$ cat src/rtl/sat_counter.sv
// Saturating event counter with synchronous clear; clear is applied before the increment.
module sat_counter #(
  parameter int unsigned W = 8
) (
  input  logic         clk,
  input  logic         reset,
  input  logic         clr,
  input  logic         inc,
  output logic [W-1:0] q
);

  logic [W-1:0] q_q, q_d, base;

  always_comb begin
    base = clr ? '0 : q_q;
    q_d  = base;
    if (inc && (base != '1)) begin
      q_d = base + 1'b1;
    end
  end

  always_ff @(posedge clk) begin
    if (!reset) begin
      q_q <= '0;
    end else begin
      q_q <= q_d;
    end
  end

  assign q = q_q;

endmodule

$ cat config.mk
export PLATFORM = asap7
export DESIGN_NAME = sat_counter
export DESIGN_NICKNAME = d
export VERILOG_FILES = /design/src/rtl/sat_counter.sv
export SDC_FILE = /design/constraint.sdc
export NUM_CORES = 1
export LEC_CHECK = 0
export ABC_AREA = 1
export BUFFER_PORTS_ARGS = -buffer_cell BUFx2_ASAP7_75t_R
export CORE_ASPECT_RATIO = 0.6
export CORE_MARGIN = 1
export CORE_UTILIZATION = 30
export CORNER = TC
export CTS_BUF_LIST = BUFx4_ASAP7_75t_R
export CTS_CLUSTER_SIZE = 14
export DETAILED_ROUTE_END_ITERATION = 8
export GPL_ROUTABILITY_DRIVEN = 0
export PLACE_DENSITY_LB_ADDON = 0.2
export SYNTH_ARGS = -nofsm -noshare
export SYNTH_HDL_FRONTEND = slang
export SYNTH_SLANG_ARGS = --single-unit
$ cat constraint.sdc
# times in ps, capacitances in fF
create_clock -name clk -period 595 [get_ports clk]
set_input_delay 59.5 -clock clk [delete_from_list [all_inputs] [get_ports clk]]
set_output_delay 59.5 -clock clk [all_outputs]
set_load 5 [all_outputs]
$ cat asap7_excerpts/config.mk
# Some lines of asap7/config.mk
# The design's config.mk overrides what is set with ?=.
export DONT_USE_CELLS          = *x1p*_ASAP7* *xp*_ASAP7*
export DONT_USE_CELLS          += SDF* ICG*
export IO_PLACER_H             ?= M4
export IO_PLACER_V             ?= M5
export MIN_ROUTING_LAYER       ?= M2
export MIN_CLK_ROUTING_LAYER   ?= M4
export MAX_ROUTING_LAYER       ?= M7
$ cat asap7_excerpts/tech.lef
# Some lines of asap7/lef/asap7_tech_1x_201209.lef
LAYER M2
  TYPE ROUTING ;
  DIRECTION HORIZONTAL ;
  WIDTH 0.018 ;
  PITCH 0.045 0.036 ;
END M2
LAYER M3
  TYPE ROUTING ;
  DIRECTION VERTICAL ;
  PITCH 0.036 ;
  WIDTH 0.018 ;
END M3
LAYER M4
  TYPE ROUTING ;
  DIRECTION HORIZONTAL ;
  PITCH 0.048 ;
  WIDTH 0.024 ;
END M4
LAYER M5
  TYPE ROUTING ;
  DIRECTION VERTICAL ;
  PITCH 0.048 ;
  WIDTH 0.024 ;
END M5
LAYER M6
  TYPE ROUTING ;
  DIRECTION HORIZONTAL ;
  PITCH 0.064 ;
  WIDTH 0.032 ;
END M6
LAYER M7
  TYPE ROUTING ;
  DIRECTION VERTICAL ;
  PITCH 0.064 ;
  WIDTH 0.032 ;
  TYPE ROUTING ;
  DIRECTION VERTICAL ;
END M7
# Some lines of asap7/lef/asap7sc7p5t_28_R_1x_220121a.lef
SITE asap7sc7p5t
  CLASS CORE ;
  SIZE 0.054 BY 0.270 ;
END asap7sc7p5t
$ cat asap7_excerpts/setRC.tcl
# Some lines of asap7/setRC.tcl
# Resistance in kohm and capacitance in fF, per um of wire. Final timing uses extracted values instead.
set_layer_rc -layer M2 -resistance 4.62311E-02 -capacitance 1.84542E-01
set_layer_rc -layer M3 -resistance 3.63251E-02 -capacitance 1.53955E-01
set_layer_rc -layer M4 -resistance 2.03083E-02 -capacitance 1.89434E-01
set_layer_rc -layer M5 -resistance 1.93005E-02 -capacitance 1.71593E-01
set_layer_rc -layer M6 -resistance 1.18619E-02 -capacitance 1.76146E-01
set_layer_rc -layer M7 -resistance 1.25311E-02 -capacitance 1.47030E-01
set_wire_rc -signal -resistance 3.23151E-02 -capacitance 1.73323E-01
set_wire_rc -clock -resistance 5.13971E-02 -capacitance 1.44549E-01
$ cat asap7_excerpts/cells.lib
/* An excerpt, not the whole library; the values are those that the flow read. It holds, for a
   selection of cell families, the type with the most total area after synthesis of run 1. Some
   cells of the worst setup path after layout of run 1 are included. Some of that path's arcs have
   their delay table, in full. All files have the units and conditions of the first. Other cells,
   attributes and tables are omitted. */
/* asap7/lib/NLDM/asap7sc7p5t_INVBUF_RVT_TT_nldm_220122.lib.gz */
library (asap7sc7p5t_INVBUF_RVT_TT_nldm_211120) {
  delay_model : table_lookup;
  capacitive_load_unit (1,ff);
  leakage_power_unit : "1pW";
  time_unit : "1ps";
  voltage_unit : "1V";
  input_threshold_pct_fall : 50;
  input_threshold_pct_rise : 50;
  nom_temperature : 25;
  nom_voltage : 0.7;
  output_threshold_pct_fall : 50;
  output_threshold_pct_rise : 50;
  slew_lower_threshold_pct_fall : 10;
  slew_lower_threshold_pct_rise : 10;
  slew_upper_threshold_pct_fall : 90;
  slew_upper_threshold_pct_rise : 90;
  operating_conditions (PVT_0P7V_25C) {
    process : 1;
    temperature : 25;
    voltage : 0.7;
  }
  lu_table_template (delay_template_7x7_x1) {
    variable_1 : input_net_transition;
    variable_2 : total_output_net_capacitance;
  }
  cell (BUFx2_ASAP7_75t_R) {
    area : 0.0729;
    pin (Y) {
      direction : output;
      function : "A";
      timing () {
        related_pin : "A";
        timing_sense : positive_unate;
        timing_type : combinational;
        cell_rise (delay_template_7x7_x1) {
          index_1 ("5, 10, 20, 40, 80, 160, 320");
          index_2 ("1.44, 2.88, 5.76, 11.52, 23.04, 46.08, 92.16");
          values ( \
            "17.1391, 20.4947, 26.5415, 38.1179, 60.9729, 106.576, 197.685", \
            "18.9382, 22.2233, 28.3809, 39.8884, 62.7182, 108.327, 199.436", \
            "22.2077, 25.515, 31.5351, 43.0399, 65.9169, 111.526, 202.637", \
            "27.6291, 31.04, 37.1229, 48.6769, 71.4952, 117.088, 208.215", \
            "34.9755, 38.488, 44.615, 56.2311, 79.1033, 124.755, 215.846", \
            "44.65, 48.4698, 54.6971, 66.3408, 89.2373, 135.164, 226.117", \
            "56.8816, 61.3067, 67.9985, 79.7046, 102.412, 148.057, 239.265" \
          );
        }
      }
    }
    pin (A) {
      direction : input;
      capacitance : 0.534279;
      rise_capacitance : 0.534279;
      fall_capacitance : 0.53423;
    }
  }
  cell (INVx1_ASAP7_75t_R) {
    area : 0.04374;
    pin (Y) {
      direction : output;
      function : "!A";
      timing () {
        related_pin : "A";
        timing_sense : negative_unate;
        timing_type : combinational;
        cell_rise (delay_template_7x7_x1) {
          index_1 ("5, 10, 20, 40, 80, 160, 320");
          index_2 ("0.72, 1.44, 2.88, 5.76, 11.52, 23.04, 46.08");
          values ( \
            "6.90715, 9.84125, 15.5755, 26.9756, 49.6911, 95.0852, 185.841", \
            "8.69936, 11.6159, 17.3129, 28.738, 51.4415, 96.774, 187.526", \
            "11.5932, 15.2686, 21.1646, 32.4575, 55.0418, 100.506, 191.151", \
            "15.6899, 20.6986, 28.2361, 39.9619, 62.513, 107.798, 198.791", \
            "21.0838, 28.1233, 38.7407, 54.3196, 77.9532, 123.03, 213.516", \
            "28.5652, 38.3047, 53.061, 74.7708, 106.1, 154.007, 243.749", \
            "38.8422, 52.0426, 72.259, 102.852, 146.785, 210.057, 305.864" \
          );
        }
      }
    }
    pin (A) {
      direction : input;
      capacitance : 0.619928;
      rise_capacitance : 0.619928;
      fall_capacitance : 0.619647;
    }
  }
}
/* asap7/lib/NLDM/asap7sc7p5t_OA_RVT_TT_nldm_211120.lib.gz */
library (asap7sc7p5t_OA_RVT_TT_nldm_211120) {
  cell (OAI21x1_ASAP7_75t_R) {
    area : 0.11664;
    leakage_power () {
      value : 140.085;
    }
    pin (Y) {
      direction : output;
      function : "(!A1 * !A2) + (!B)";
    }
    pin (A1) {
      direction : input;
      capacitance : 1.1124;
      rise_capacitance : 1.1124;
      fall_capacitance : 1.09705;
    }
    pin (A2) {
      direction : input;
      capacitance : 0.952497;
      rise_capacitance : 0.952497;
      fall_capacitance : 0.952422;
    }
    pin (B) {
      direction : input;
      capacitance : 1.25069;
      rise_capacitance : 1.24855;
      fall_capacitance : 1.25069;
    }
  }
}
/* asap7/lib/NLDM/asap7sc7p5t_SEQ_RVT_TT_nldm_220123.lib */
library (asap7sc7p5t_SEQ_RVT_TT_nldm_220123) {
  lu_table_template (delay_template_7x7) {
    variable_1 : input_net_transition;
    variable_2 : total_output_net_capacitance;
  }
  cell (DFFHQNx1_ASAP7_75t_R) {
    area : 0.2916;
    leakage_power () {
      value : 229.737;
    }
    pin (QN) {
      direction : output;
      function : "IQN";
      timing () {
        related_pin : "CLK";
        timing_sense : non_unate;
        timing_type : rising_edge;
        cell_fall (delay_template_7x7) {
          index_1 ("5, 10, 20, 40, 80, 160, 320");
          index_2 ("0.72, 1.44, 2.88, 5.76, 11.52, 23.04, 46.08");
          values ( \
            "45.3965, 50.6291, 58.9449, 71.3712, 92.0028, 130.155, 205.035", \
            "47.1353, 52.3665, 60.6831, 73.1098, 93.7363, 131.906, 206.78", \
            "50.4067, 55.6394, 63.9543, 76.3841, 97.0178, 135.181, 210.049", \
            "56.0443, 61.2689, 69.5821, 82.014, 102.663, 140.816, 215.688", \
            "63.7522, 69.0054, 77.3232, 89.7627, 110.403, 148.556, 223.446", \
            "74.2208, 79.4393, 87.7537, 100.194, 120.85, 159.017, 233.905", \
            "88.24, 93.4425, 101.744, 114.199, 134.848, 173.039, 247.907" \
          );
        }
      }
    }
    pin (CLK) {
      direction : input;
      capacitance : 0.474736;
      rise_capacitance : 0.474467;
      fall_capacitance : 0.474736;
    }
    pin (D) {
      direction : input;
      capacitance : 0.558822;
      rise_capacitance : 0.558822;
      fall_capacitance : 0.555706;
    }
    ff (IQN,IQNN) {
      clocked_on : "CLK";
      next_state : "!D";
    }
  }
}
/* asap7/lib/NLDM/asap7sc7p5t_SIMPLE_RVT_TT_nldm_211120.lib.gz */
library (asap7sc7p5t_SIMPLE_RVT_TT_nldm_211120) {
  cell (NOR2x1_ASAP7_75t_R) {
    area : 0.08748;
    leakage_power () {
      value : 82.0628;
    }
    pin (Y) {
      direction : output;
      function : "(!A * !B)";
    }
    pin (A) {
      direction : input;
      capacitance : 1.00136;
      rise_capacitance : 0.963743;
      fall_capacitance : 1.00136;
    }
    pin (B) {
      direction : input;
      capacitance : 1.01718;
      rise_capacitance : 1.01718;
      fall_capacitance : 1.01471;
    }
  }
}
* The excerpt's cells in the synthesized netlist of run 1 *
cells by type
  library cell                   count  area of all instances (sq um)
  DFFHQNx1                       8      2.333
  NOR2x1                         14     1.225
  OAI21x1                        8      0.933
  INVx1                          11     0.481
  BUFx2                          1      0.073
  types not in the excerpt (15)  35     4.768
  all cells                      77     9.812

* Cell delays on the worst setup path of the routed design of run 1 *
Loads are pin plus wire capacitance. Wire resistance can move a delay away from a plain table lookup.

start of the path
  path type = reg2out
  launch clock arrival = 46.0 ps

arcs
  library cell  pins       edge in and out  input wire delay (ps)  slew at the input (ps)  fanout  load capacitance (fF)  cell delay (ps)
  DFFHQNx1      CLK -> QN  rise -> fall     0.0                    13.1                    3       4.83                   69.9
  INVx1         A -> Y     fall -> rise     0.5                    50.0                    2       1.87                   24.9
  BUFx2         A -> Y     rise -> rise     0.1                    29.5                    1       5.10                   32.5

end of the path
  data arrival time = 174.4 ps
  data required time = 535.5 ps
  slack = 361.1 ps

==> flow_metrics.tcl, run 1 <==
set metrics [dict create \
    switching_power_uw 10.3 \
    wl_per_cell_um 1.29 \
    yosys-top-cells-area "DFFHQNx1, NOR2x1, OAI21x1, NOR3x1, NAND2x1" \
    stdcell_count 120 \
    ir_worst_vdd_v 0.000591 \
    routed_wirelength_um 155 \
    netlist.area_leader.share 0.238 \
    holdBufCountCts 0 \
    fillers 151 \
    diodes 0 \
    die_area_um2 60.3 \
    synth_ff_type "DFFHQNx1" \
    via_per_inst 5.11 \
    grt_pass1_wl_um 261 \
    grt_usage 0.0356 \
    crit_fanout 3 \
    setup_viol 0 \
    grt_pass1_vias 586 \
    die_y_um 6.43 \
    synth_nets 81 \
    nets 94 \
    synth_cell_types 20 \
    cts_buffers 3 \
    first_pass_iters 2 \
    path_clk_slew_ps 14 \
    yosysWarnings 1 \
    numClockSinks 8 \
    largest_register_ffs 8 \
    vias 613 \
    insertion_delay_ps 46 \
    ys_seq_area_frac 0.238 \
    synth_area_per_cell_um2 0.127 \
    postRouteAntennaNets 0 \
    ys_async_sr_fraction 0 \
    cts_setup_buffers 0 \
    core_area_um2 31.7 \
    p_leak_nw 8.52 \
    htree_levels 1 \
    rows 16 \
    cp.arrival_ps 174 \
    outcome "complete, no violations" \
    place_hpwl_um 131 \
    cp-end-kind "primary output" \
    synth.most_common_cell "NOR2x1" \
    hold_path_class "primary input to flop" \
    min_period_ps 234 \
    cts_root_buf "BUFx4" \
    place_inst 117 \
    area_delta_synth_final_pct 16.2 \
    clkPwrFrac 0.388 \
    dp_slack_ps 319 \
    tightestPinTransition_ps 82.1 \
    startpoint_type "flop" \
    grt_max_degree 14 \
    yosysTopAreaCell "DFFHQNx1" \
    power.density_mw_per_mm2 3310 \
    die-width_um 9.38 \
    wirelength_m2_um 76 \
    swShare 0.273 \
    synth.cell_area_um2 9.81 \
    power.internal_uw 27.4 \
    ioPinCount 12 \
    multi_input_area_um2 6.49 \
    io_buffers 11 \
    combPwrFrac 0.164 \
    setup-tns-final_ps 0 \
    overflow 0 \
    post_cts_resized 0 \
    drv_slew 0 \
    synthCells 77 \
    max_freq_mhz 4270 \
    drc_errors 0 \
    netlist_top_cells_count "NOR2x1, INVx1, DFFHQNx1, OAI21x1, NAND2x1" \
    p_seq_frac 0.448 \
    final_core_util 0.359 \
    hold_viol 0 \
    crit_required_ps 536 \
    maxCapViolations 0 \
    layout-drive-gt1-share 0.318 \
    maxSlewHeadroom 0.743 \
    fin_ws_ps 361 \
    clk_path_buf_depth 2 \
    holdWs_ps 49.0 \
    initial_core_util 0.309 \
    rsz0062_at_grt "false" \
    yosys_register_bits 8 \
    route.m4.wl_um 7 \
    cts_tree "done" \
    routed-wl-m3_um 61 \
    path_class "flop to primary output" \
    post-route-period-util 0.393 \
    register_area_um2 2.33 \
    drt_iter0_drc 11 \
    finClkSkew_ps 1.28 \
]
-- critical path: stages, from the launching register on --
cell and delay, ps:
DFFHQNx1 70, INVx1 25, BUFx2 33
-- layout by cell type (no fill, tap or decap), types with 3 or more instances in the layout --
cell type	instances
BUFx2	11
NOR2x2	4
INVx1	11
NAND2x1	7
DFFHQNx1	8
BUFx4	3
NOR3x1	4
NOR2x1	14
AOI21x1	5
OAI21x1	8
-- path summary, 6_finish.rpt --
path | start | end | slack [ps] | cells past startpoint
setup reg to reg | q[2]$_SDFF_PN0_ | q[6]$_SDFF_PN0_ | 382 | 6
hold / removal | reset | q[1]$_SDFF_PN0_ | 49 | 3
setup / recovery | q[4]$_SDFF_PN0_ | q[4] | 361 | 2
hold reg to reg | q[7]$_SDFF_PN0_ | q[7]$_SDFF_PN0_ | 88 | 3
-- final cells by class --
type	instances	area share
multi-input cells	54	0.569
flip-flops and latches	8	0.205
inverters	12	0.0473
repair buffers	11	0.0703
clock buffers	3	0.0269
well taps	32	0.0818
-- power groups by stage --
stage                     Sequential (mW)  Clock [mW]  Combinational [mW]
after floorplan                    0.0173           0             0.00580
after global placement             0.0174           0             0.00624
after detailed placement           0.0173           0             0.00625
after CTS                          0.0169      0.0149             0.00626
after global routing               0.0169      0.0157             0.00648
final                              0.0169      0.0146             0.00618
-- per-layer routing --
metal / GRT usage / up-vias / part of all wire
M1: - / 258 / -
M2: 0.0858 / 327 / 0.49
M3: 0.0530 / 18 / 0.39
M4: 0.0190 / 10 / 0.045
M5: 0.0197 / 0 / 0.058
M6: 0 / 0 / 0
M7: 0 / - / 0
-- kinds of logic after synthesis --
family / Yosys count / synth area share
XOR/XNOR: 2 / 0.0327
flip-flops: 8 / 0.238
AND/OR/NAND/NOR: 39 / 0.474
buffers and inverters: 15 / 0.101
AO/OA/AOI/OAI: 13 / 0.155
-- metrics by stage --
| stage | total power [mW] | instance area (um2) |
|---|---|---|
| after detailed placement | 0.0236 | 11.1 |
| after CTS | 0.0381 | 11.4 |
| after global placement | 0.0236 | 11.1 |
| after global routing | 0.0391 | 11.4 |
| final | 0.0377 | 11.4 |
| after floorplan | 0.0231 | 9.81 |
Note: power is estimated with default switching activity, not from simulation.
==> inputs of run 2 (changes only) <==
clock period = 240 ps   (was 595 ps; I/O delays follow)
==> run 2 against run 1 <==
Effect of this change: design area increased by 2.3%; sequential power increased by 150%; largest power group unchanged; critical path depth increased by 4; critical path type is now flop to flop; setup slack got worse by 330 ps.
==> flow_metrics.tcl, run 2 (synthesized netlist as in run 1, its figures left out) <==
set metrics [dict create \
    first_pass_iters 2 \
    p_leak_nw 8.99 \
    area_delta_synth_final_pct 18.9 \
    numClockSinks 8 \
    cp-end-kind "flop" \
    path_clk_slew_ps 14 \
    hold_viol 0 \
    grt_max_degree 12 \
    min_period_ps 211 \
    maxCapViolations 0 \
    largest_register_ffs 8 \
    initial_core_util 0.309 \
    clk_path_buf_depth 2 \
    route.m4.wl_um 10 \
    postRouteAntennaNets 0 \
    path_class "flop to flop" \
    core_area_um2 31.7 \
    crit_required_ps 276 \
    post_cts_resized 0 \
    fillers 173 \
    insertion_delay_ps 46 \
    rsz0062_at_grt "false" \
    maxSlewHeadroom 0.771 \
    nets 97 \
    cts_root_buf "BUFx4" \
    drc_errors 0 \
    grt_pass1_wl_um 277 \
    stdcell_count 123 \
    wl_per_cell_um 1.36 \
    place_inst 120 \
    holdBufCountCts 0 \
    p_total_uw 95.0 \
    overflow 0 \
    top_layer "M5" \
    die-width_um 9.38 \
    drt_iter0_drc 13 \
    setup-tns-final_ps 0 \
    outcome "complete, no violations" \
    routed-wl-m3_um 68 \
    place_hpwl_um 134 \
    grt_usage 0.0378 \
    layout_commonest_cell "NOR2x1" \
    io_buffers 11 \
    max_freq_mhz 4740 \
    rows 16 \
    post-route-period-util 0.879 \
    final_cell_mix "NOR2x1, INVx1, BUFx2, OAI21x1, DFFHQNx1" \
    tightestPinTransition_ps 73.4 \
    die_area_um2 60.3 \
    via_per_inst 5.36 \
    cts_setup_buffers 0 \
    finClkSkew_ps 1.17 \
    ir_worst_vdd_v 0.00230 \
    cts_tree "done" \
    setup_viol 0 \
    die_y_um 6.43 \
    layout-drive-gt1-share 0.341 \
    cts_buffers 3 \
    crit_fanout 4 \
    grt_pass1_vias 621 \
    ioPinCount 12 \
    wirelength_m2_um 79 \
    drv_slew 0 \
    vias 659 \
    holdWs_ps 13.2 \
    dp_slack_ps 12.1 \
    hold_path_class "primary input to flop" \
    htree_levels 1 \
    diodes 0 \
    routed_wirelength_um 167 \
    cp.arrival_ps 247 \
    startpoint_type "flop" \
    power.density_mw_per_mm2 8150 \
    fin_ws_ps 29.0 \
]
-- run 2: layer usage --
layer | vias up | global-route usage
M7 | - | 0
M1 | 264 | -
M2 | 352 | 0.0930
M6 | 0 | 0
M4 | 10 | 0.0183
M3 | 33 | 0.0584
M5 | 0 | 0.0175
-- run 2: worst paths after layout --
check / startpoint / to / cells after the start / slack (ps)
hold / removal: reset / q[1]$_SDFF_PN0_ / 3 / 13
setup / recovery: q[0]$_SDFF_PN0_ / q[6]$_SDFF_PN0_ / 6 / 29
hold reg to reg: q[7]$_SDFF_PN0_ / q[7]$_SDFF_PN0_ / 3 / 90
setup reg to reg: q[0]$_SDFF_PN0_ / q[6]$_SDFF_PN0_ / 6 / 29
-- run 2: critical path: stages (launching register included) --
cell and delay, ps:
DFFHQNx1 65, NOR2x1 29, NAND2x1 24, NOR2x2 22
NAND3x1 27, OAI21x1 20, NOR2x2 11
-- run 2: final cells by class --
cell class,count,area (um2),share of cell area
Clock buffer,3,0.306,0.0263
Timing Repair Buffer,14,1.06,0.0913
Tap cell,32,0.933,0.0800
Inverter,12,0.539,0.0463
Multi-Input combinational cell,54,6.49,0.556
Sequential cell,8,2.33,0.200
-- run 2: metrics by stage --
stage | utilization | instance area (um2)
2_1_floorplan | - | 9.81
3_3_place_gp | 0.358 | 11.4
3_5_place_dp | 0.358 | 11.4
4_1_cts | 0.368 | 11.7
5_1_grt | 0.368 | 11.7
6_report | 0.368 | 11.7
-- run 2: power by group --
part / internal, mW / switching (mW)
clock: 0.0224 / 0.0145
sequential: 0.0407 / 0.00121
combinational: 0.00546 / 0.0107
==> inputs of run 3 (changes only) <==
CORE_UTILIZATION = 35   (was 30)
==> run 3 against run 2 <==
Effect of this change: clock skew down 0.16 ps; die area down 11%; sequential share of layout area up 0.41 points; critical path type unchanged; highest routed layer unchanged.
==> flow_metrics.tcl, run 3 (synthesized netlist as in run 1, its figures left out) <==
set metrics [dict create \
    place_hpwl_um 132 \
    via_per_inst 5.32 \
    cts_setup_buffers 0 \
    die_y_um 6.10 \
    finClkSkew_ps 1.01 \
    holdWs_ps 14.7 \
    clk_path_buf_depth 2 \
    cts_buffers 3 \
    postRouteAntennaNets 0 \
    insertion_delay_ps 46 \
    place_inst 114 \
    holdBufCountCts 0 \
    crit_fanout 4 \
    post-route-period-util 0.873 \
    setup_viol 0 \
    maxSlewHeadroom 0.799 \
    cp.arrival_ps 245 \
    path_class "flop to flop" \
    layout_commonest_cell "NOR2x1" \
    htree_levels 1 \
    outcome "complete, no violations" \
    rows 14 \
    largest_register_ffs 8 \
    stdcell_count 117 \
    cts_root_buf "BUFx4" \
    maxCapViolations 0 \
    hold_path_class "primary input to flop" \
    cp-end-kind "flop" \
    grt_pass1_wl_um 261 \
    nets 95 \
    numClockSinks 8 \
    overflow 0 \
    layout-drive-gt1-share 0.326 \
    setup-tns-final_ps 0 \
    drv_slew 0 \
    io_buffers 11 \
    diodes 0 \
    ioPinCount 12 \
    startpoint_type "flop" \
    initial_core_util 0.382 \
    routed_wirelength_um 156 \
    cts_tree "done" \
    wl_per_cell_um 1.33 \
    path_clk_slew_ps 13 \
    post_cts_resized 0 \
    die_area_um2 53.9 \
    tightestPinTransition_ps 64.3 \
    power.density_mw_per_mm2 8170 \
    grt_max_degree 9 \
    max_freq_mhz 4770 \
    crit_required_ps 275 \
    fillers 141 \
    hold_viol 0 \
    area_delta_synth_final_pct 16.5 \
    vias 622 \
    grt_pass1_vias 579 \
    rsz0062_at_grt "false" \
    ir_worst_vdd_v 0.00215 \
    p_leak_nw 8.73 \
    rrSetupSlack_ps 30 \
    core_area_um2 25.7 \
    final_cell_mix "NOR2x1, INVx1, BUFx2, OAI21x1, DFFHQNx1" \
    first_pass_iters 2 \
    drc_errors 0 \
    die-width_um 8.84 \
    min_period_ps 210 \
    grt_usage 0.0413 \
    drt_iter0_drc 2 \
]
==> run 3: cell count changes in the layout (fill, tap and decap cells not counted) <==
cell,previous run,this run
BUFx3,3,0
BUFx6f,0,1
==> run 3: worst max-delay path, stage by stage (launching register included) <==
cell and delay (ps):
DFFHQNx1 63, NOR2x1 29, NAND2x1 25, NOR2x2 22
NAND3x1 28, OAI21x1 20, NOR2x2 12
==> run 3: final cells by class <==
cell class	instances	area [um2]	area share
well taps	28	0.816	0.0714
inverters	12	0.539	0.0472
multi-input cells	54	6.49	0.568
flip-flops and latches	8	2.33	0.204
repair buffers	12	0.948	0.0829
clock buffers	3	0.306	0.0268
==> run 3: worst paths after layout <==
check | depth (start not counted) | start | to
worst max-delay path | 6 | q[2]$_SDFF_PN0_ | q[6]$_SDFF_PN0_
worst min-delay path | 3 | reset | q[0]$_SDFF_PN0_
worst max register to register | 6 | q[2]$_SDFF_PN0_ | q[6]$_SDFF_PN0_
worst min register to register | 3 | q[7]$_SDFF_PN0_ | q[7]$_SDFF_PN0_
==> run 3: through the flow <==
step           area, um2  worst slack, ps  power, mW  utilization
4_1_cts             11.4             29.7     0.0948        0.444
5_1_grt             11.4             21.7     0.0975        0.444
6_report            11.4             30.5     0.0934        0.444
3_5_place_dp        11.1             23.1     0.0592        0.433
2_1_floorplan       9.81             19.9     0.0572            -
3_3_place_gp        11.1             23.8     0.0591        0.433
==> run 3: report_power, final <==
part	leakage [nW]	internal [mW]	switching, mW
Clock	0.358	0.0223	0.0130
Sequential	1.77	0.0407	0.00117
Combinational	6.60	0.00543	0.0107
==> run 3: metal layers <==
metal	global-route usage	up-vias	routed length [um]
M1	-	260	-
M4	0.0252	11	17
M5	0.0164	0	6
M3	0.0573	29	55
M6	0	0	0
M7	0	-	0
M2	0.105	322	77
